==> src/rtl/instr_stream_loader.sv <==
// Packs a byte-serial instruction stream into WIN-byte write windows for the instruction buffer.
// Issues one write per window once the circular buffer has room, and tracks occupancy against fetch-side reads.
module instr_stream_loader #(
  parameter int WIN      = 8,
  parameter int LOG_WIN  = 3,
  parameter int LOG_RWIN = 3,
  parameter int DEPTH    = 256,
  parameter int LVL_W    = 9
) (
  input  logic                 clk,
  input  logic                 rst_n,
  input  logic [7:0]           s_byte,
  input  logic                 s_vld,
  input  logic                 s_last,
  output logic                 s_rdy,
  output logic                 we,
  output logic [LOG_WIN-1:0]   write_pointer_shift_minusone,
  output logic [WIN*8-1:0]     wr_data,
  input  logic                 rd_shift_vld,
  input  logic [LOG_RWIN-1:0]  rd_shift_minusone,
  output logic [LVL_W-1:0]     level,
  output logic                 load_done,
  output logic                 overflow_err
);

  typedef enum logic [1:0] {FILL, WAIT_SPACE, ISSUE, DONE} state_t;
  typedef logic [LOG_WIN:0] cnt_t;
  typedef logic [LVL_W:0]   sum_t;

  localparam sum_t DEPTH_S = sum_t'(DEPTH);

  state_t             state_q;
  cnt_t               cnt_q;
  logic [WIN*8-1:0]   win_q;
  logic               last_seen_q;
  logic               s_rdy_q;
  logic               we_q;
  logic [LOG_WIN-1:0] minus_q;
  logic [WIN*8-1:0]   wr_data_q;
  logic [LVL_W-1:0]   level_q;
  logic               load_done_q;
  logic               ovf_q;

  logic               accept;
  cnt_t               cnt_inc;
  logic               close_win;
  logic               space_ok;
  sum_t               added;
  sum_t               consumed;
  sum_t               total;
  logic               underflow;
  logic [LVL_W-1:0]   level_d;

  always_comb begin
    accept    = (state_q == FILL) && s_rdy_q && s_vld;
    cnt_inc   = cnt_q + cnt_t'(1);
    close_win = accept && ((cnt_inc == cnt_t'(WIN)) || s_last);
    space_ok  = (DEPTH_S - sum_t'(level_q)) >= sum_t'(cnt_q);
    // Writes and reads in the same cycle net out before the underflow test.
    added     = (state_q == ISSUE) ? sum_t'(cnt_q) : '0;
    consumed  = rd_shift_vld ? (sum_t'(rd_shift_minusone) + sum_t'(1)) : '0;
    total     = sum_t'(level_q) + added;
    underflow = consumed > total;
    level_d   = underflow ? '0 : LVL_W'(total - consumed);
  end

  always_ff @(posedge clk or negedge rst_n) begin
    if (!rst_n) begin
      state_q     <= FILL;
      cnt_q       <= '0;
      win_q       <= '0;
      last_seen_q <= 1'b0;
      s_rdy_q     <= 1'b0;
      we_q        <= 1'b0;
      minus_q     <= '0;
      wr_data_q   <= '0;
      level_q     <= '0;
      load_done_q <= 1'b0;
      ovf_q       <= 1'b0;
    end else begin
      level_q <= level_d;
      if (underflow) begin
        ovf_q <= 1'b1;
      end
      case (state_q)
        FILL: begin
          s_rdy_q <= !close_win;
          if (accept) begin
            for (int k = 0; k < WIN; k++) begin
              if (cnt_q[LOG_WIN-1:0] == LOG_WIN'(k)) begin
                win_q[8*k +: 8] <= s_byte;
              end
            end
            cnt_q <= cnt_inc;
          end
          if (close_win) begin
            last_seen_q <= s_last;
            state_q     <= WAIT_SPACE;
          end
        end
        WAIT_SPACE: begin
          if (space_ok) begin
            state_q   <= ISSUE;
            we_q      <= 1'b1;
            minus_q   <= LOG_WIN'(cnt_q - cnt_t'(1));
            wr_data_q <= win_q;
          end
        end
        ISSUE: begin
          we_q  <= 1'b0;
          win_q <= '0;
          cnt_q <= '0;
          if (last_seen_q) begin
            state_q     <= DONE;
            load_done_q <= 1'b1;
          end else begin
            state_q <= FILL;
            s_rdy_q <= 1'b1;
          end
        end
        default: begin
          s_rdy_q <= 1'b0;
        end
      endcase
    end
  end

  assign s_rdy                        = s_rdy_q;
  assign we                           = we_q;
  assign write_pointer_shift_minusone = minus_q;
  assign wr_data                      = wr_data_q;
  assign level                        = level_q;
  assign load_done                    = load_done_q;
  assign overflow_err                 = ovf_q;

endmodule

==> config.mk <==
export PLATFORM = asap7
export DESIGN_NAME = instr_stream_loader
export DESIGN_NICKNAME = d
export VERILOG_FILES = /design/src/rtl/instr_stream_loader.sv
export SDC_FILE = /design/constraint.sdc
export NUM_CORES = 1
export LEC_CHECK = 0
export BUFFER_PORTS_ARGS = -buffer_cell BUFx4_ASAP7_75t_R
export CORE_MARGIN = 1.5
export CORE_UTILIZATION = 25
export CORNER = BC
export CTS_BUF_LIST = BUFx2_ASAP7_75t_R
export DETAILED_ROUTE_END_ITERATION = 8
export PLACE_DENSITY = 0.54
export RECOVER_POWER = 50
export SLEW_MARGIN = 30
export SYNTH_ARGS = -nofsm -noshare
export SYNTH_HDL_FRONTEND = slang
export SYNTH_SLANG_ARGS = --single-unit
==> constraint.sdc <==
# times in ps, capacitances in fF
create_clock -name clk -period 380 [get_ports clk]
set_clock_uncertainty 5 [all_clocks]
set_input_delay 19 -clock clk [delete_from_list [all_inputs] [get_ports clk]]
set_output_delay 19 -clock clk [all_outputs]
set_load 1 [all_outputs]
==> asap7_excerpts/config.mk <==
# From asap7/config.mk (excerpt)
# A value set with ?= is a default, which the design's own settings replace.
export DONT_USE_CELLS          = *x1p*_ASAP7* *xp*_ASAP7*
export DONT_USE_CELLS          += SDF* ICG*
export PLACE_DENSITY ?= 0.60
export MIN_ROUTING_LAYER       ?= M2
export MIN_CLK_ROUTING_LAYER   ?= M4
export MAX_ROUTING_LAYER       ?= M7
==> asap7_excerpts/tech.lef <==
# From asap7/lef/asap7_tech_1x_201209.lef (excerpt)
LAYER M1
  TYPE ROUTING ;
  DIRECTION VERTICAL ;
  PITCH 0.036 ;
  WIDTH 0.018 ;
END M1
LAYER M2
  TYPE ROUTING ;
  DIRECTION HORIZONTAL ;
  WIDTH 0.018 ;
  PITCH 0.045 0.036 ;
END M2
LAYER M3
  TYPE ROUTING ;
  DIRECTION VERTICAL ;
  PITCH 0.036 ;
  WIDTH 0.018 ;
END M3
LAYER M4
  TYPE ROUTING ;
  DIRECTION HORIZONTAL ;
  PITCH 0.048 ;
  WIDTH 0.024 ;
END M4
LAYER M5
  TYPE ROUTING ;
  DIRECTION VERTICAL ;
  PITCH 0.048 ;
  WIDTH 0.024 ;
END M5
LAYER M6
  TYPE ROUTING ;
  DIRECTION HORIZONTAL ;
  PITCH 0.064 ;
  WIDTH 0.032 ;
END M6
LAYER M7
  TYPE ROUTING ;
  DIRECTION VERTICAL ;
  PITCH 0.064 ;
  WIDTH 0.032 ;
  TYPE ROUTING ;
  DIRECTION VERTICAL ;
END M7
# From asap7/lef/asap7sc7p5t_28_R_1x_220121a.lef (excerpt)
SITE asap7sc7p5t
  CLASS CORE ;
  SIZE 0.054 BY 0.270 ;
END asap7sc7p5t
==> asap7_excerpts/setRC.tcl <==
# From asap7/setRC.tcl (excerpt)
# kohm/um and fF/um, for estimates until the routed wires are extracted.
set_layer_rc -layer M2 -resistance 4.62311E-02 -capacitance 1.84542E-01
set_layer_rc -layer M3 -resistance 3.63251E-02 -capacitance 1.53955E-01
set_layer_rc -layer M4 -resistance 2.03083E-02 -capacitance 1.89434E-01
set_layer_rc -layer M5 -resistance 1.93005E-02 -capacitance 1.71593E-01
set_layer_rc -layer M6 -resistance 1.18619E-02 -capacitance 1.76146E-01
set_layer_rc -layer M7 -resistance 1.25311E-02 -capacitance 1.47030E-01
set_wire_rc -signal -resistance 3.23151E-02 -capacitance 1.73323E-01
set_wire_rc -clock -resistance 5.13971E-02 -capacitance 1.44549E-01
==> asap7_excerpts/cells.lib <==
/* Parts of the Liberty data used for synthesis and timing (excerpt, values as in the source). It
   holds, for a selection of cell families, the type with the most instances after synthesis (run
   1). It also covers part of the worst setup path after layout (run 1). Some of that path's arcs
   have their delay table, with only the index points near the path's slews and loads. Of an arc's
   conditions, only those that set its delay on the path are kept. Further tables are examples, with
   their first few index points only. All files have the units and conditions of the first.
   Everything else is left out. */
/* asap7/lib/NLDM/asap7sc7p5t_AO_RVT_FF_nldm_211120.lib.gz */
library (asap7sc7p5t_AO_RVT_FF_nldm_211120) {
  delay_model : table_lookup;
  capacitive_load_unit (1,ff);
  leakage_power_unit : "1pW";
  time_unit : "1ps";
  voltage_unit : "1V";
  nom_temperature : 0;
  nom_voltage : 0.77;
  operating_conditions (PVT_0P77V_0C) {
    process : 1;
    temperature : 0;
    voltage : 0.77;
  }
  cell (AO21x1_ASAP7_75t_R) {
    area : 0.08748;
    leakage_power () {
      value : 82.0151;
    }
    pin (Y) {
      direction : output;
      function : "(A1 * A2) + (B)";
    }
    pin (A1) {
      direction : input;
      capacitance : 0.620008;
      rise_capacitance : 0.620008;
      fall_capacitance : 0.611597;
    }
    pin (A2) {
      direction : input;
      capacitance : 0.634173;
      rise_capacitance : 0.634173;
      fall_capacitance : 0.634001;
    }
    pin (B) {
      direction : input;
      capacitance : 0.634463;
      rise_capacitance : 0.626818;
      fall_capacitance : 0.634463;
    }
  }
}
/* asap7/lib/NLDM/asap7sc7p5t_INVBUF_RVT_FF_nldm_220122.lib.gz */
library (asap7sc7p5t_INVBUF_RVT_FF_nldm_211120) {
  cell (INVx1_ASAP7_75t_R) {
    area : 0.04374;
    leakage_power () {
      value : 32.6162;
    }
    pin (Y) {
      direction : output;
      function : "!A";
    }
    pin (A) {
      direction : input;
      capacitance : 0.683716;
      rise_capacitance : 0.683678;
      fall_capacitance : 0.683716;
    }
  }
}
/* asap7/lib/NLDM/asap7sc7p5t_OA_RVT_FF_nldm_211120.lib.gz */
library (asap7sc7p5t_OA_RVT_FF_nldm_211120) {
  lu_table_template (delay_template_7x7_x1) {
    variable_1 : input_net_transition;
    variable_2 : total_output_net_capacitance;
  }
  cell (OA31x2_ASAP7_75t_R) {
    area : 0.2187;
    pin (Y) {
      direction : output;
      function : "(A1 * B1) + (A2 * B1) + (A3 * B1)";
      timing () {
        related_pin : "B1";
        timing_sense : positive_unate;
        timing_type : combinational;
        when : "(A1 * !A2 * !A3)";
        cell_fall (delay_template_7x7_x1) {
          index_1 ("10, 20");
          index_2 ("1.44, 2.88, 5.76");
          values ( \
            "20.6137, 23.5973, 28.2614", \
            "23.961, 26.9331, 31.5965" \
          );
        }
      }
    }
    pin (A1) {
      direction : input;
      capacitance : 0.976859;
      rise_capacitance : 0.958731;
      fall_capacitance : 0.976859;
    }
    pin (A2) {
      direction : input;
      capacitance : 0.981166;
      rise_capacitance : 0.965254;
      fall_capacitance : 0.981166;
    }
    pin (A3) {
      direction : input;
      capacitance : 1.15869;
      rise_capacitance : 1.15869;
      fall_capacitance : 1.1571;
    }
    pin (B1) {
      direction : input;
      capacitance : 0.556164;
      rise_capacitance : 0.556164;
      fall_capacitance : 0.54864;
    }
  }
}
/* asap7/lib/NLDM/asap7sc7p5t_SIMPLE_RVT_FF_nldm_211120.lib.gz */
library (asap7sc7p5t_SIMPLE_RVT_FF_nldm_250407) {
  lu_table_template (delay_template_7x7) {
    variable_1 : input_net_transition;
    variable_2 : total_output_net_capacitance;
  }
  cell (AND3x1_ASAP7_75t_R) {
    area : 0.08748;
    pin (Y) {
      direction : output;
      function : "(A * B * C)";
      timing () {
        related_pin : "A";
        timing_sense : positive_unate;
        timing_type : combinational;
        cell_rise (delay_template_7x7) {
          index_1 ("40, 80, 160");
          index_2 ("0.72, 1.44");
          values ( \
            "23.2598, 25.891", \
            "28.0943, 30.7526", \
            "34.8629, 37.6854" \
          );
        }
      }
    }
    pin (A) {
      direction : input;
      capacitance : 0.653322;
      rise_capacitance : 0.652422;
      fall_capacitance : 0.653322;
    }
    pin (B) {
      direction : input;
      capacitance : 0.612447;
      rise_capacitance : 0.612447;
      fall_capacitance : 0.601276;
    }
    pin (C) {
      direction : input;
      capacitance : 0.645417;
      rise_capacitance : 0.645417;
      fall_capacitance : 0.633478;
    }
  }
  cell (FAx1_ASAP7_75t_R) {
    area : 0.20412;
    pin (CON) {
      direction : output;
      function : "(!A * !B) + (!A * !CI) + (!B * !CI)";
      timing () {
        related_pin : "CI";
        timing_sense : negative_unate;
        timing_type : combinational;
        when : "(!A * B)";
        cell_rise (delay_template_7x7) {
          index_1 ("10, 20, 40, 80");
          index_2 ("2.88, 5.76");
          values ( \
            "26.4331, 41.4159", \
            "29.5052, 44.5427", \
            "35.8551, 50.8996", \
            "46.5197, 63.7903" \
          );
        }
      }
    }
    pin (SN) {
      direction : output;
      function : "(A * B * !CI) + (A * !B * CI) + (!A * B * CI) + (!A * !B * !CI)";
    }
    pin (A) {
      direction : input;
      capacitance : 2.04328;
      rise_capacitance : 2.04328;
      fall_capacitance : 2.0414;
    }
    pin (B) {
      direction : input;
      capacitance : 2.24198;
      rise_capacitance : 2.23871;
      fall_capacitance : 2.24198;
    }
    pin (CI) {
      direction : input;
      capacitance : 1.65129;
      rise_capacitance : 1.64904;
      fall_capacitance : 1.65129;
    }
  }
  cell (NAND2x2_ASAP7_75t_R) {
    area : 0.1458;
    pin (Y) {
      direction : output;
      function : "(!A) + (!B)";
      timing () {
        related_pin : "B";
        timing_sense : negative_unate;
        timing_type : combinational;
        cell_rise (delay_template_7x7) {
          index_1 ("10, 20, 40");
          index_2 ("5.76, 11.52");
          values ( \
            "14.0515, 21.8378", \
            "17.418, 25.23", \
            "22.9483, 32.1045" \
          );
        }
      }
    }
    pin (A) {
      direction : input;
      capacitance : 2.09909;
      rise_capacitance : 2.09909;
      fall_capacitance : 2.03619;
    }
    pin (B) {
      direction : input;
      capacitance : 2.22176;
      rise_capacitance : 2.21795;
      fall_capacitance : 2.22176;
    }
  }
  cell (NOR2x1_ASAP7_75t_R) {
    area : 0.08748;
    pin (Y) {
      direction : output;
      function : "(!A * !B)";
      timing () {
        related_pin : "B";
        timing_sense : negative_unate;
        timing_type : combinational;
        cell_rise (delay_template_7x7) {
          index_1 ("5, 10");
          index_2 ("0.72, 1.44");
          values ( \
            "5.97304, 7.93538", \
            "7.35075, 9.4301" \
          );
        }
      }
    }
    pin (A) {
      direction : input;
      capacitance : 1.08944;
      rise_capacitance : 1.05275;
      fall_capacitance : 1.08944;
    }
    pin (B) {
      direction : input;
      capacitance : 1.10419;
      rise_capacitance : 1.10419;
      fall_capacitance : 1.10223;
    }
  }
  cell (XNOR2x2_ASAP7_75t_R) {
    area : 0.16038;
    pin (Y) {
      direction : output;
      function : "(A * B) + (!A * !B)";
      timing () {
        related_pin : "A";
        timing_sense : negative_unate;
        timing_type : combinational;
        when : "!B";
        cell_fall (delay_template_7x7) {
          index_1 ("20, 40");
          index_2 ("1.44, 2.88");
          values ( \
            "28.2334, 30.7988", \
            "31.4746, 34.0404" \
          );
        }
      }
    }
    pin (A) {
      direction : input;
      capacitance : 1.08224;
      rise_capacitance : 1.07583;
      fall_capacitance : 1.08224;
    }
    pin (B) {
      direction : input;
      capacitance : 1.01434;
      rise_capacitance : 1.01434;
      fall_capacitance : 0.918217;
    }
  }
}
/* asap7/lib/NLDM/asap7sc7p5t_SEQ_RVT_FF_nldm_220123.lib */
library (asap7sc7p5t_SEQ_RVT_FF_nldm_220123) {
  power_lut_template (passive_power_template_7x1) {
    variable_1 : input_transition_time;
  }
  cell (DFFASRHQNx1_ASAP7_75t_R) {
    area : 0.37908;
    leakage_power () {
      value : 190.671;
    }
    pin (QN) {
      direction : output;
      function : "IQN";
    }
    pin (CLK) {
      direction : input;
      capacitance : 0.503152;
      rise_capacitance : 0.503152;
      fall_capacitance : 0.502958;
      internal_power () {
        when : "(!D * !RESETN * !SETN * !QN)";
        rise_power (passive_power_template_7x1) {
          index_1 ("5, 10, 20");
          values ( \
            "0.3345, 0.32966, 0.324972" \
          );
        }
      }
    }
    pin (D) {
      direction : input;
      capacitance : 0.623429;
      rise_capacitance : 0.623429;
      fall_capacitance : 0.620511;
    }
    pin (RESETN) {
      direction : input;
      capacitance : 0.802909;
      rise_capacitance : 0.802909;
      fall_capacitance : 0.800303;
    }
    pin (SETN) {
      direction : input;
      capacitance : 1.16446;
      rise_capacitance : 1.16211;
      fall_capacitance : 1.16446;
    }
    ff (IQN,IQNN) {
      clear : "!SETN";
      clocked_on : "CLK";
      next_state : "!D";
      preset : "!RESETN";
    }
  }
}
**Cells and area after synthesis (run 1), for the excerpt's cell types**

Cells by type:

| library cell | count | area (µm²) |
|---|---|---|
| DFFASRHQNx1 | 151 | 57.241 |
| INVx1 | 91 | 3.980 |
| AO21x1 | 87 | 7.611 |
| NOR2x1 | 72 | 6.299 |
| XNOR2x2 | 11 | 1.764 |
| AND3x1 | 10 | 0.875 |
| OA31x2 | 2 | 0.437 |
| FAx1 | 2 | 0.408 |
| NAND2x2 | 1 | 0.146 |
| types not in the excerpt (29) | 288 | 28.241 |
| all cells | 715 | 107.003 |

**Slew, load and delay along the final worst setup path (run 1)**

Loads are pin plus wire capacitance. Wire resistance can move a delay away from a plain table lookup.

- Path type: flip-flop to flip-flop
- Clock arrival at the launching flip-flop: 62.0 ps

Arc by arc:

| library cell | pins | edge in and out | wire delay to the input (ps) | input slew (ps) | load (fF) | cell delay (ps) |
|---|---|---|---|---|---|---|
| DFFASRHQNx1 | CLK to QN | rise to fall | 0.0 | 28.2 | 1.43 | 46.4 |
| INVx1 | A to Y | fall to rise | 0.1 | 19.0 | 6.49 | 24.9 |
| AND3x1 | A to Y | rise to rise | 0.8 | 42.7 | 1.26 | 25.5 |
| XNOR2x2 | B to Y | rise to fall | 0.2 | 12.9 | 2.53 | 28.1 |
| OR3x1 | C to Y | fall to fall | 0.4 | 12.7 | 3.29 | 28.9 |
| FAx1 | CI to CON | fall to rise | 0.2 | 21.6 | 3.95 | 35.5 |
| NAND3x1 | B to Y | rise to fall | 0.3 | 60.3 | 0.73 | 10.5 |
| OA31x2 | B1 to Y | fall to fall | 0.1 | 14.4 | 2.74 | 24.6 |
| AO32x2 | A3 to Y | fall to fall | 0.3 | 13.3 | 4.18 | 33.6 |
| NAND2x2 | B to Y | fall to rise | 0.5 | 18.2 | 7.87 | 19.2 |
| XNOR2x2 | A to Y | rise to fall | 0.4 | 30.4 | 1.19 | 29.4 |
| NOR2x1 | B to Y | fall to rise | 0.1 | 8.2 | 0.67 | 6.7 |

- Arrival time: 378.6 ps
- Data required time: 425.5 ps
- Setup slack: 46.8 ps

==> summary.txt, run 1 <==
CTS
  – Clock Latency Late Sink: around 65 ps
  – Max Root-Sink Buffers: 2
  – H-tree level count: 4
  – CTS tree: done
  – Sink Count: ~150
  – Clock buffer count from CTS: 17
  – Post-CTS Resized: 0
  – Clk slew on worst S/H paths: 28 ps
  – Post CTS Setup Buffer Count: 0
  – Post-CTS Hold Fix Bufs: 24
  – Cell at the root of the clock tree: BUFx2_ASAP7_75t_R

Final layout
  – Commonest non-fill, non-tap cells in the layout: DFFASRHQNx1_ASAP7_75t_R (151), TIEHIx1_ASAP7_75t_R (151), BUFx4_ASAP7_75t_R (94)
  – Layout overhead on the synthesized area: 21.6%
  – Final std cell area, no fill: roughly 130 um2
  – Final Non-Filler Cells: roughly 1100
  – Layout filler cell count: around 2000
  – Nets: 998
  – Antenna Cells: 0
  – Fraction of layout instances using a drive strength above 1: 0.303

Critical path
  – Critical path's most frequent cell: XNOR2x2_ASAP7_75t_R
  – Arrival @ worst endpoint: 379 ps
  – Cell type of the slowest stage on the worst timing path: DFFASRHQNx1_ASAP7_75t_R
  – Critical path peak fanout: 8
  – Series of cell instances along the critical path: INVx1 > AND3x1 > XNOR2x2 > OR3x1 > FAx1 > NAND3x1 > OA31x2 > AO32x2 > NAND2x2 > XNOR2x2 > NOR2x1
  – Logic depth of the worst register-to-register path: 11
  – Crit Reg-Reg Startpoint: state_q[1]
  – Levels on crit path: 11
  – Worst Setup End Kind: register
  – Minimum setup slack among reg-to-reg paths: approximately 47 ps
  – Sum of buffers and inverters on the critical path: 1
  – Critical setup path kind: register to register
  – Worst EP required: around 430 ps
  – Setup crit start: state_q[1]
  – Critical path endpoint: level[4]
  – Critical register-to-register path endpoint: level[4]
  – Setup crit start kind: register
  – Top Family by Delay on Critical Path: simple AND/OR/NAND/NOR gates
  – Maximum single-stage delay on the critical path: around 46 ps

Global routing
  – Wire length of the first global-routing pass: approximately 3600 um
  – Overall global routing resource usage: 0.0515
  – Grt total ovfl: 0
  – Largest net degree at the start of global routing: 80
  – Vias in the first global route: 6402

STA
  – Number of endpoints failing setup at the final stage: 0
  – Slew at the pin with the worst max-slew slack: approximately 160 ps
  – Setup slack after layout: approximately 47 ps
  – Number of endpoints with negative hold slack in the final report: 0
  – Count of final max-slew check failures: 0
  – Final period utilization: 0.877
  – Relative slew slack: 0.487
  – Maximum achievable frequency: approximately 3000 MHz
  – Total negative slack: 0 ps
  – Setup repair after global routing missed its margin: false
  – Final worst path period need: roughly 330 ps

Die
  – Total Die Area: approximately 560 um2
  – Die Span X: about 24 um
  – Placeable core area: about 420 um2
  – Initial Util: 0.253
  – Number of ports placed on the die boundary: 96
  – Vertical die dimension: 23.7 um
  – Core Rows: between 70 and 80

Synthesis
  – Yosys reg bits: roughly 150
  – Avg Cell Area, Syn: between 0.1 and 0.15 um2
  – Distinct cell type count after synthesis: 38
  – Share of synthesized flip-flops with an asynchronous set or reset: 1.00
  – Most used flip-flop cell after synthesis: DFFASRHQNx1_ASAP7_75t_R
  – Sequential cell area fraction in the yosys report: 0.535
  – Cell area after technology mapping: roughly 110 um2
  – Count of yosys warnings during synthesis: 1
  – Gate count after technology mapping: just over 700

Hold path
  – Worst hold path type: input port to register
  – Worst hold path stage count: 4

Detailed routing
  – First-pass iteration count of the detailed router: 4
  – Total via count in the routed design: about 7000
  – Detailed-route DRC error count: 0
  – DRC marker count from the first detailed-route iteration: between 150 and 200
  – Number of nets with antenna violations after routing: 0
  – Total wire length after detailed routing: about 2300 um
  – Vias per cell: 6.08
  – Wire length per cell after detailed routing: 2.05 um

Placed design
  – Number of buffers inserted by port buffering: 95
  – HPWL after detailed placement: between 1500 and 2000 um
  – Routability cong.: approximately 0.53
  – Placed inst area: 126 um2
  – Total instance count after detailed placement: between 1000 and 1500
  – Setup WS pre-CTS: 53.4 ps

Flow run
  – Count of maximum capacitance violations: 0

Outcome
  – Outcome: finished clean

Power
  – PnR Total Power: 0.00257 W
  – Peak VDD IR: around 4.0 mV
  – Power density of the placed cells: between 15000 and 20000 nW/um2
  – LEAKAGE: roughly 63 nW
[how the worst min path moves through the flow]
stage	startpoint	end	slack (ps)
after detailed placement	load_done	load_done	32
final	s_byte[5]	win_q[5]	7
after floorplan	rst_n	cnt_q[0]	-3
after CTS	s_vld	cnt_q[1]	1
after global placement	load_done	load_done	33
after global routing	rd_shift_vld	level[2]	0.6
[report_power, final]
group / switching [W] / internal [W] / total [W] / leakage (nW)
registers: 0.000180 / 0.000970 / 0.00115 / 17.5
logic: 0.000448 / 0.000660 / 0.00111 / 44.4
clock network: 0.000230 / 0.0000839 / 0.000314 / 1.52
total: 0.000859 / 0.00171 / 0.00257 / 63.3
[tightest hold or removal path: cells and delay by family]
kind                   cells  cell delay, ps
AND/OR/NAND/NOR            1              22
AO/OA/AOI/OAI              1              20
buffers and inverters      2              27
[area by class of cell]
| type | count | area (um2) | area share |
|---|---|---|---|
| Inverter | 91 | 3.98 | 0.0306 |
| Timing Repair Buffer | 138 | 13.0 | 0.0998 |
| Tie cell | 151 | 6.60 | 0.0508 |
| Clock inverter | 14 | 1.06 | 0.00818 |
| Multi-Input combinational cell | 430 | 42.5 | 0.326 |
| Clock buffer | 18 | 1.31 | 0.0101 |
| Sequential cell | 151 | 57.2 | 0.440 |
| Tap cell | 152 | 4.43 | 0.0341 |
[per-layer routing]
metal  GRT usage  routed length [um]  vias to the layer above
M7             0                   0                        -
M6             0                   0                        0
M5        0.0131                  49                        0
M4        0.0186                 147                       67
M3         0.104                1180                      246
M2         0.115                 965                     3984
M1             -                   -                     2666
[cell families (layout without fill, tap and decap cells)]
family	count (synthesis)	in the layout	synth area share
buffers and inverters	133	261	0.0677
XOR/XNOR	13	13	0.0195
adder cells (fa/ha/maj)	4	4	0.00627
AND/OR/NAND/NOR	220	220	0.188
flip-flops	151	151	0.535
other	1	151	0.000409
AO/OA/AOI/OAI	193	193	0.183
[synth_stat cells, drive strengths merged, types with 2 or more instances]
| master | count | area (um2) |
|---|---|---|
| AND4 | 3 | 0.306 |
| AOI22 | 2 | 0.292 |
| AO21 | 88 | 7.71 |
| AND3 | 11 | 1.08 |
| NOR2 | 72 | 6.30 |
| OR4 | 2 | 0.204 |
| OR3 | 6 | 0.525 |
| OR2 | 7 | 0.612 |
| MAJ | 2 | 0.262 |
| XNOR2 | 11 | 1.76 |
| AO32 | 4 | 0.481 |
| NAND2 | 83 | 7.32 |
| OA21 | 72 | 7.35 |
| NAND3 | 4 | 0.642 |
| AND2 | 25 | 2.19 |
| DFFASRHQN | 151 | 57.2 |
| INV | 91 | 3.98 |
| OA31 | 2 | 0.437 |
| AO221 | 3 | 0.437 |
| AND5 | 2 | 0.233 |
| XOR2 | 2 | 0.321 |
| OA211 | 5 | 0.583 |
| AOI21 | 4 | 0.467 |
| OAI21 | 9 | 1.05 |
| BUF | 42 | 3.27 |
| NOR3 | 3 | 0.481 |
| OR5 | 2 | 0.233 |
| FA | 2 | 0.408 |
| AOI211 | 2 | 0.350 |
[registers in the layout (all words and copies together), names as in the netlist]
register,cells
we,1
win_q,64
state_q,2
wr_data,64
overflow_err,1
write_pointer_shift_minusone,3
level,9
last_seen_q,1
cnt_q,4
load_done,1
s_rdy,1
[per-stage QoR]
stage | hold WS, ps | util
2_1_floorplan | -2.90 | -
3_3_place_gp | 32.9 | 0.297
3_5_place_dp | 32.1 | 0.297
4_1_cts | 1.04 | 0.306
5_1_grt | 0.562 | 0.307
6_report | 7.02 | 0.307
Note: power is estimated with default switching activity, not from simulation.
==> inputs of run 2 (changes only) <==
--- a/config.mk
+++ b/config.mk
@@ -7,4 +7,5 @@
 export LEC_CHECK = 0
 export BUFFER_PORTS_ARGS = -buffer_cell BUFx4_ASAP7_75t_R
+export CORE_ASPECT_RATIO = 0.9
 export CORE_MARGIN = 1.5
 export CORE_UTILIZATION = 25
==> constraint.sdc (replaced) <==
# times in ps, capacitances in fF
create_clock -name clk -period 380 [get_ports clk]
set_clock_uncertainty 5 [all_clocks]
set_input_delay 38 -clock clk [delete_from_list [all_inputs] [get_ports clk]]
set_output_delay 38 -clock clk [all_outputs]
set_load 1 [all_outputs]
==> summary.txt, run 2 (synthesized netlist as in run 1, its figures left out) <==
Detailed routing
  – Number of nets with antenna violations after routing: 0 (unchanged)
  – M2 wire length: 1040 um (+7.7%)
  – Detailed-route DRC error count: 0 (unchanged)
  – First-pass iteration count of the detailed router: 4 (unchanged)
  – Wire length per cell after detailed routing: 2.10 um (+2.7%)
  – M4 routed wirelength: 186 um (+27%)
  – DRC marker count from the first detailed-route iteration: 167 (-4.0%)
  – Vias per cell: 6.12 (+0.58%)
  – Total via count in the routed design: 6869 (-1.3%)
  – Total wire length after detailed routing: 2360 um (+0.68%)
  – Total length of routed M3 wires: 1090 um (-7.9%)

Placed design
  – Routability cong.: 0.545 (+2.3%)
  – HPWL after detailed placement: 1640 um (+2.3%)
  – Placed inst area: 126 um2 (+0.42%)
  – Number of buffers inserted by port buffering: 95 (unchanged)
  – Setup WS pre-CTS: 54.6 ps (+1.24 ps)

STA
  – Total negative slack: 0 ps (unchanged)
  – Setup repair after global routing missed its margin: false
  – Slew at the pin with the worst max-slew slack: 323 ps (+159 ps)
  – Setup slack after layout: 45.8 ps (-0.999 ps)
  – Final period utilization: 0.879 (+0.00263)
  – Number of endpoints with negative hold slack in the final report: 0 (unchanged)
  – Number of endpoints failing setup at the final stage: 0 (unchanged)
  – Final worst path period need: 334 ps (+0.999 ps)
  – Count of final max-slew check failures: 20 (+20)
  – Relative slew slack: -0.00955 (-0.496)
  – Maximum achievable frequency: 2990 MHz (-0.30%)

Critical path
  – Worst Setup End Kind: register
  – Critical path peak fanout: 8 (unchanged)
  – Worst EP required: 425 ps (about the same)
  – Critical setup path kind: register to register
  – Arrival @ worst endpoint: 379 ps (about the same)
  – Setup crit start kind: register

Outcome
  – Violated checks: slew limit
  – Outcome: finished, violations left

Power
  – LEAKAGE: 63.6 nW (+0.41%)
  – Peak VDD IR: 6.47 mV (+61%)
  – Power density of the placed cells: 20100 nW/um2 (+1.4%)

Global routing
  – Grt total ovfl: 0 (unchanged)
  – Overall global routing resource usage: 0.0517 (+0.000247)
  – Largest net degree at the start of global routing: 78 (-2.5%)
  – Wire length of the first global-routing pass: 3610 um (about the same)
  – Vias in the first global route: 6303 (-1.5%)
  – M2 track utilization from global routing: 0.126 (+0.0110)
  – Most congested layer reported by global routing: M2
  – Routing usage on M4: 0.0211 (+0.00256)
  – M3 GRT Util: 0.0961 (-0.00825)

Die
  – Core Rows: 72 (-5.3%)
  – Number of ports placed on the die boundary: 96 (unchanged)
  – Die Span X: 24.8 um (+4.7%)
  – Placeable core area: 423 um2 (about the same)
  – Vertical die dimension: 22.6 um (-4.5%)
  – Initial Util: 0.253 (about the same)
  – Total Die Area: 561 um2 (about the same)

CTS
  – Max Root-Sink Buffers: 2 (unchanged)
  – Post CTS Setup Buffer Count: 0 (unchanged)
  – Sink Count: 151 (unchanged)
  – Cell at the root of the clock tree: BUFx2_ASAP7_75t_R
  – H-tree level count: 4 (unchanged)
  – CTS tree: done
  – Clk slew on worst S/H paths: 35 ps (+7 ps)
  – Clock buffer count from CTS: 17 (unchanged)
  – Clock Latency Late Sink: 64 ps (about the same)

Hold path
  – Worst hold path type: input port to register

Final layout
  – Commonest non-fill, non-tap cells in the layout: DFFASRHQNx1_ASAP7_75t_R (151), TIEHIx1_ASAP7_75t_R (151), BUFx4_ASAP7_75t_R (95)
  – Nets: 984 (-1.4%)
  – Final std cell area, no fill: 130 um2 (about the same)
  – Antenna Cells: 0 (unchanged)
  – Layout overhead on the synthesized area: 21.7% (about the same)
  – Fraction of layout instances using a drive strength above 1: 0.293 (-0.00997)

Flow run
  – Count of maximum capacitance violations: 0 (unchanged)
==> run 2: cell types whose count changed in the layout (fill, tap and decap cells not counted), sizes merged <==
cell,previous run,this run
INV,105,101
CKINVDC,0,4
BUF,156,142
==> run 2: worst max-delay path, stage by stage, from the launching register on <==
cell and delay (ps):
DFFASRHQNx1_ASAP7_75t_R 48, INVx1_ASAP7_75t_R 25, AND3x1_ASAP7_75t_R 25, XNOR2x2_ASAP7_75t_R 28, OR3x1_ASAP7_75t_R 28, FAx1_ASAP7_75t_R 35, NAND3x1_ASAP7_75t_R 10, OA31x2_ASAP7_75t_R 24
AO32x2_ASAP7_75t_R 33, NAND2x2_ASAP7_75t_R 19, XNOR2x2_ASAP7_75t_R 29, NOR2x1_ASAP7_75t_R 7
==> run 2: layout make-up <==
class | count | area [um2]
fill | 2016 | 293
sequential | 151 | 57.2
multi-input combinational | 430 | 42.5
timing repair buffer | 124 | 12.2
tie | 151 | 6.60
tap | 144 | 4.20
inverter | 91 | 3.98
clock inverter | 14 | 2.22
clock buffer | 18 | 1.31
==> run 2: what timing repair did <==
item / 4_1_cts / 5_1_grt
hold buffers: 7 / 3
endpoints found under the hold margin: 48 / 11
gates resized for setup: 0 / 0
==> run 2: path summary, 6_finish.rpt <==
path                             from           to  slack (ps)  cells after the start
max                        state_q[1]     level[4]          46                     11
min                            s_last        s_rdy           9                      4
max reg2reg                state_q[1]     level[4]          46                     11
min reg2reg                 load_done    load_done          33                      1
max in group asynchronous       rst_n  wr_data[33]         242                      4
min in group asynchronous       rst_n    win_q[58]          23                      4
==> run 2: metrics by stage <==
step,power (W),hold WS [ps],util,std cells
2_1_floorplan,0.00191,16.1,-,865
3_3_place_gp,0.00228,32.5,0.298,1081
3_5_place_dp,0.00228,32.5,0.298,1081
4_1_cts,0.00264,0.346,0.307,1120
5_1_grt,0.00272,0.264,0.308,1123
6_report,0.00261,8.76,0.308,1123
==> run 2: routing by layer <==
metal	part of all wire	vias to the layer above
M6	0	0
M3	0.46	322
M1	-	2639
M2	0.44	3848
M5	0.019	0
M4	0.079	60
M7	0	-
==> run 2: where the power goes <==
part	total, W	leakage, nW	internal (W)	switching (W)
Combinational	0.00110	44.2	0.000658	0.000444
Sequential	0.00115	17.5	0.000972	0.000183
Clock	0.000354	1.90	0.0000966	0.000257
Total	0.00261	63.6	0.00173	0.000884
==> inputs of run 3 (changes only) <==
ABC_AREA = 1   (was default)
CTS_CLUSTER_DIAMETER = 30   (was default)
==> summary.txt, run 3 <==
STA
  – Slew at the pin with the worst max-slew slack: 209 ps (-114 ps)
  – Number of endpoints with negative hold slack in the final report: 0 (unchanged)
  – Smallest hold slack: 8.70 ps (-0.0586 ps)
  – Number of endpoints failing setup at the final stage: 0 (unchanged)
  – Final worst path period need: 339 ps (+5.29 ps)
  – Final period utilization: 0.893 (+0.0139)
  – Relative slew slack: 0.348 (+0.358)
  – Count of final max-slew check failures: 0 (-100%)
  – Maximum achievable frequency: 2950 MHz (-1.6%)
  – Setup repair after global routing missed its margin: false
  – Total negative slack: 0 ps (unchanged)

Detailed routing
  – First-pass iteration count of the detailed router: 4 (unchanged)
  – Detailed-route DRC error count: 0 (unchanged)
  – Total wire length after detailed routing: 2270 um (-4.0%)
  – Wire length per cell after detailed routing: 2.01 um (-4.3%)
  – Total via count in the routed design: 6787 (-1.2%)
  – M4 routed wirelength: 162 um (-13%)
  – Number of nets with antenna violations after routing: 0 (unchanged)
  – Total length of routed M3 wires: 998 um (-8.5%)
  – Vias per cell: 6.02 (-1.5%)
  – DRC marker count from the first detailed-route iteration: 143 (-14%)
  – M2 wire length: 1050 um (+0.77%)

Critical path
  – Series of cell instances along the critical path: INVx1 > NOR2x1 > AOI21x1 > NOR2x1 > XOR2x2 > FAx1 > OAI21x1 > AOI21x1 > NAND3x2 > NOR2x2 > NOR2x1
  – Critical path's most frequent cell: NOR2x1_ASAP7_75t_R
  – Worst Setup End Kind: register
  – Cell type of the slowest stage on the worst timing path: DFFASRHQNx1_ASAP7_75t_R
  – Arrival @ worst endpoint: 384 ps (+5 ps)
  – Maximum single-stage delay on the critical path: 64 ps (+16 ps)
  – Worst EP required: 424 ps (about the same)
  – Critical setup path kind: register to register
  – Critical path peak fanout: 9 (+1)
  – Setup crit start kind: register

Placed design
  – Number of buffers inserted by port buffering: 95 (unchanged)
  – Routability cong.: 0.531 (-2.6%)
  – HPWL after detailed placement: 1590 um (-3.1%)

Synthesis
  – Gate count after technology mapping: 720 (+0.70%)
  – Avg Cell Area, Syn: 0.148 um2 (-0.98%)
  – Cell taking the most area after synthesis: DFFASRHQNx1_ASAP7_75t_R
  – Count of yosys warnings during synthesis: 1 (unchanged)
  – Share of the synthesized area in the top cell type: 0.536 (+0.00154)
  – Count leader, synth: DFFASRHQNx1_ASAP7_75t_R
  – Leading post-synthesis cells by cell area: DFFASRHQNx1_ASAP7_75t_R (54%), NOR2x1_ASAP7_75t_R (8.6%), NAND2x1_ASAP7_75t_R (7.8%)
  – Most used flip-flop cell after synthesis: DFFASRHQNx1_ASAP7_75t_R
  – Share of synthesized flip-flops with an asynchronous set or reset: 1.00 (unchanged)
  – Commonest cells in the netlist: DFFASRHQNx1_ASAP7_75t_R (151), NOR2x1_ASAP7_75t_R (105), INVx1_ASAP7_75t_R (99)
  – Sequential cell area fraction in the yosys report: 0.536 (+0.00154)
  – Distinct cell type count after synthesis: 30 (-21%)
  – Yosys reg bits: 151 (unchanged)
  – Cell area after technology mapping: 107 um2 (-0.29%)

Die
  – Initial Util: 0.252 (-0.000726)
  – Total Die Area: 560 um2 (-0.25%)
  – Placeable core area: 423 um2 (unchanged)
  – Core Rows: 72 (unchanged)
  – Vertical die dimension: 22.6 um (-0.12%)
  – Number of ports placed on the die boundary: 96 (unchanged)
  – Die Span X: 24.8 um (-0.12%)

Power
  – LEAKAGE: 69.3 nW (+9.0%)
  – Portion of total power attributed to the clock network: 0.285 (+0.150)
  – Proportion of power drawn by combinational gates: 0.295 (-0.127)
  – Net Switching: 0.000446 W (-50%)
  – Power density of the placed cells: 8710 nW/um2 (-57%)
  – Proportion of total power due to net switching: 0.398 (+0.0590)
  – PnR Total Power: 0.00112 W (-57%)
  – Internal power consumption: 0.000675 W (-61%)
  – Fraction of power consumed by sequential logic: 0.420 (-0.022)
  – Peak VDD IR: 2.54 mV (-61%)

CTS
  – Post CTS Setup Buffer Count: 0 (unchanged)
  – Clock buffer count from CTS: 17 (unchanged)
  – Post-CTS Resized: 0 (unchanged)
  – CTS tree: done
  – Post-CTS Hold Fix Bufs: 7 (unchanged)
  – H-tree level count: 4 (unchanged)
  – Max Root-Sink Buffers: 2 (unchanged)
  – Cell at the root of the clock tree: BUFx2_ASAP7_75t_R
  – Clock Latency Late Sink: 63 ps (-2 ps)
  – Sink Count: 151 (unchanged)
  – Clk slew on worst S/H paths: 31 ps (-4 ps)

Hold path
  – Worst hold path type: input port to register

Global routing
  – Overall global routing resource usage: 0.0505 (-0.00118)
  – Vias in the first global route: 6113 (-3.0%)
  – Largest net degree at the start of global routing: 65 (-17%)
  – Grt total ovfl: 0 (unchanged)
  – Wire length of the first global-routing pass: 3500 um (-2.9%)

Flow run
  – Count of maximum capacitance violations: 0 (unchanged)

Final layout
  – Fraction of layout instances using a drive strength above 1: 0.253 (-0.0399)
  – Layout overhead on the synthesized area: 20.6%
  – Antenna Cells: 0 (unchanged)
  – Commonest non-fill, non-tap cells in the layout: DFFASRHQNx1_ASAP7_75t_R (151), TIEHIx1_ASAP7_75t_R (151), NOR2x1_ASAP7_75t_R (106)
  – Nets: 988 (+0.41%)

Outcome
  – Outcome: finished clean
## run 3: critical path, delay by kind of cell (launching register included)
| kind | cells | cell delay (ps) |
|---|---|---|
| AO/OA/AOI/OAI | 3 | 66 |
| XOR/XNOR | 1 | 28 |
| adder cells (fa/ha/maj) | 1 | 24 |
| buffers and inverters | 1 | 27 |
| flip-flops | 1 | 64 |
| AND/OR/NAND/NOR | 5 | 108 |
## run 3: path summary, 6_finish.rpt
| check | end | cells past startpoint | startpoint | slack, ps |
|---|---|---|---|---|
| setup / recovery | level[0] | 11 | state_q[0] | 41 |
| min in group asynchronous | win_q[36] | 4 | rst_n | 21 |
| max in group asynchronous | win_q[49] | 5 | rst_n | 215 |
| hold reg to reg | overflow_err | 1 | overflow_err | 33 |
| hold / removal | cnt_q[1] | 3 | s_vld | 9 |
| setup reg to reg | level[0] | 11 | state_q[0] | 41 |
## run 3: cell families (layout without fill, tap and decap cells)
| group | count (synthesis) | after routing | synth area share |
|---|---|---|---|
| xor+xnor | 11 | 11 | 0.0165 |
| flops | 151 | 151 | 0.536 |
| simple gates | 241 | 241 | 0.210 |
| fa+ha+maj | 2 | 2 | 0.00383 |
| compound gates | 183 | 183 | 0.169 |
| buf+inv | 131 | 244 | 0.0637 |
| other cells | 1 | 151 | 0.000410 |
## run 3: power groups by stage
stage               registers [W]  logic, W  clock network [W]
floorplan                0.000481  0.000256                  0
global placement         0.000485  0.000332                  0
detailed placement       0.000485  0.000331                  0
CTS                      0.000470  0.000336           0.000331
global route             0.000473  0.000352           0.000349
finish                   0.000471  0.000331           0.000319
## run 3: routing by layer
layer  vias to the layer above  GRT usage  share of wire
M1                        2587          -              -
M2                        3895      0.126           0.46
M3                         244     0.0885           0.44
M4                          61     0.0200          0.071
M5                           0     0.0148          0.026
M6                           0          0              0
M7                           -          0              0
## run 3: per-stage QoR
step           setup WS, ps  instance area [um2]  utilization  cells
2_1_floorplan          93.7                  113            -    870
3_3_place_gp           69.3                  126        0.297   1088
3_5_place_dp           64.7                  126        0.297   1088
4_1_cts                58.4                  129        0.305   1127
5_1_grt                23.5                  129        0.304   1127
6_report               40.6                  129        0.304   1127
## run 3: layout make-up
class	count	area (um2)
Timing Repair Buffer	109	10.9
Inverter	103	4.56
Tie cell	151	6.60
Clock buffer	19	1.39
Multi-Input combinational cell	437	42.6
Clock inverter	13	1.22
Fill cell	1965	294
Tap cell	144	4.20
Sequential cell	151	57.2
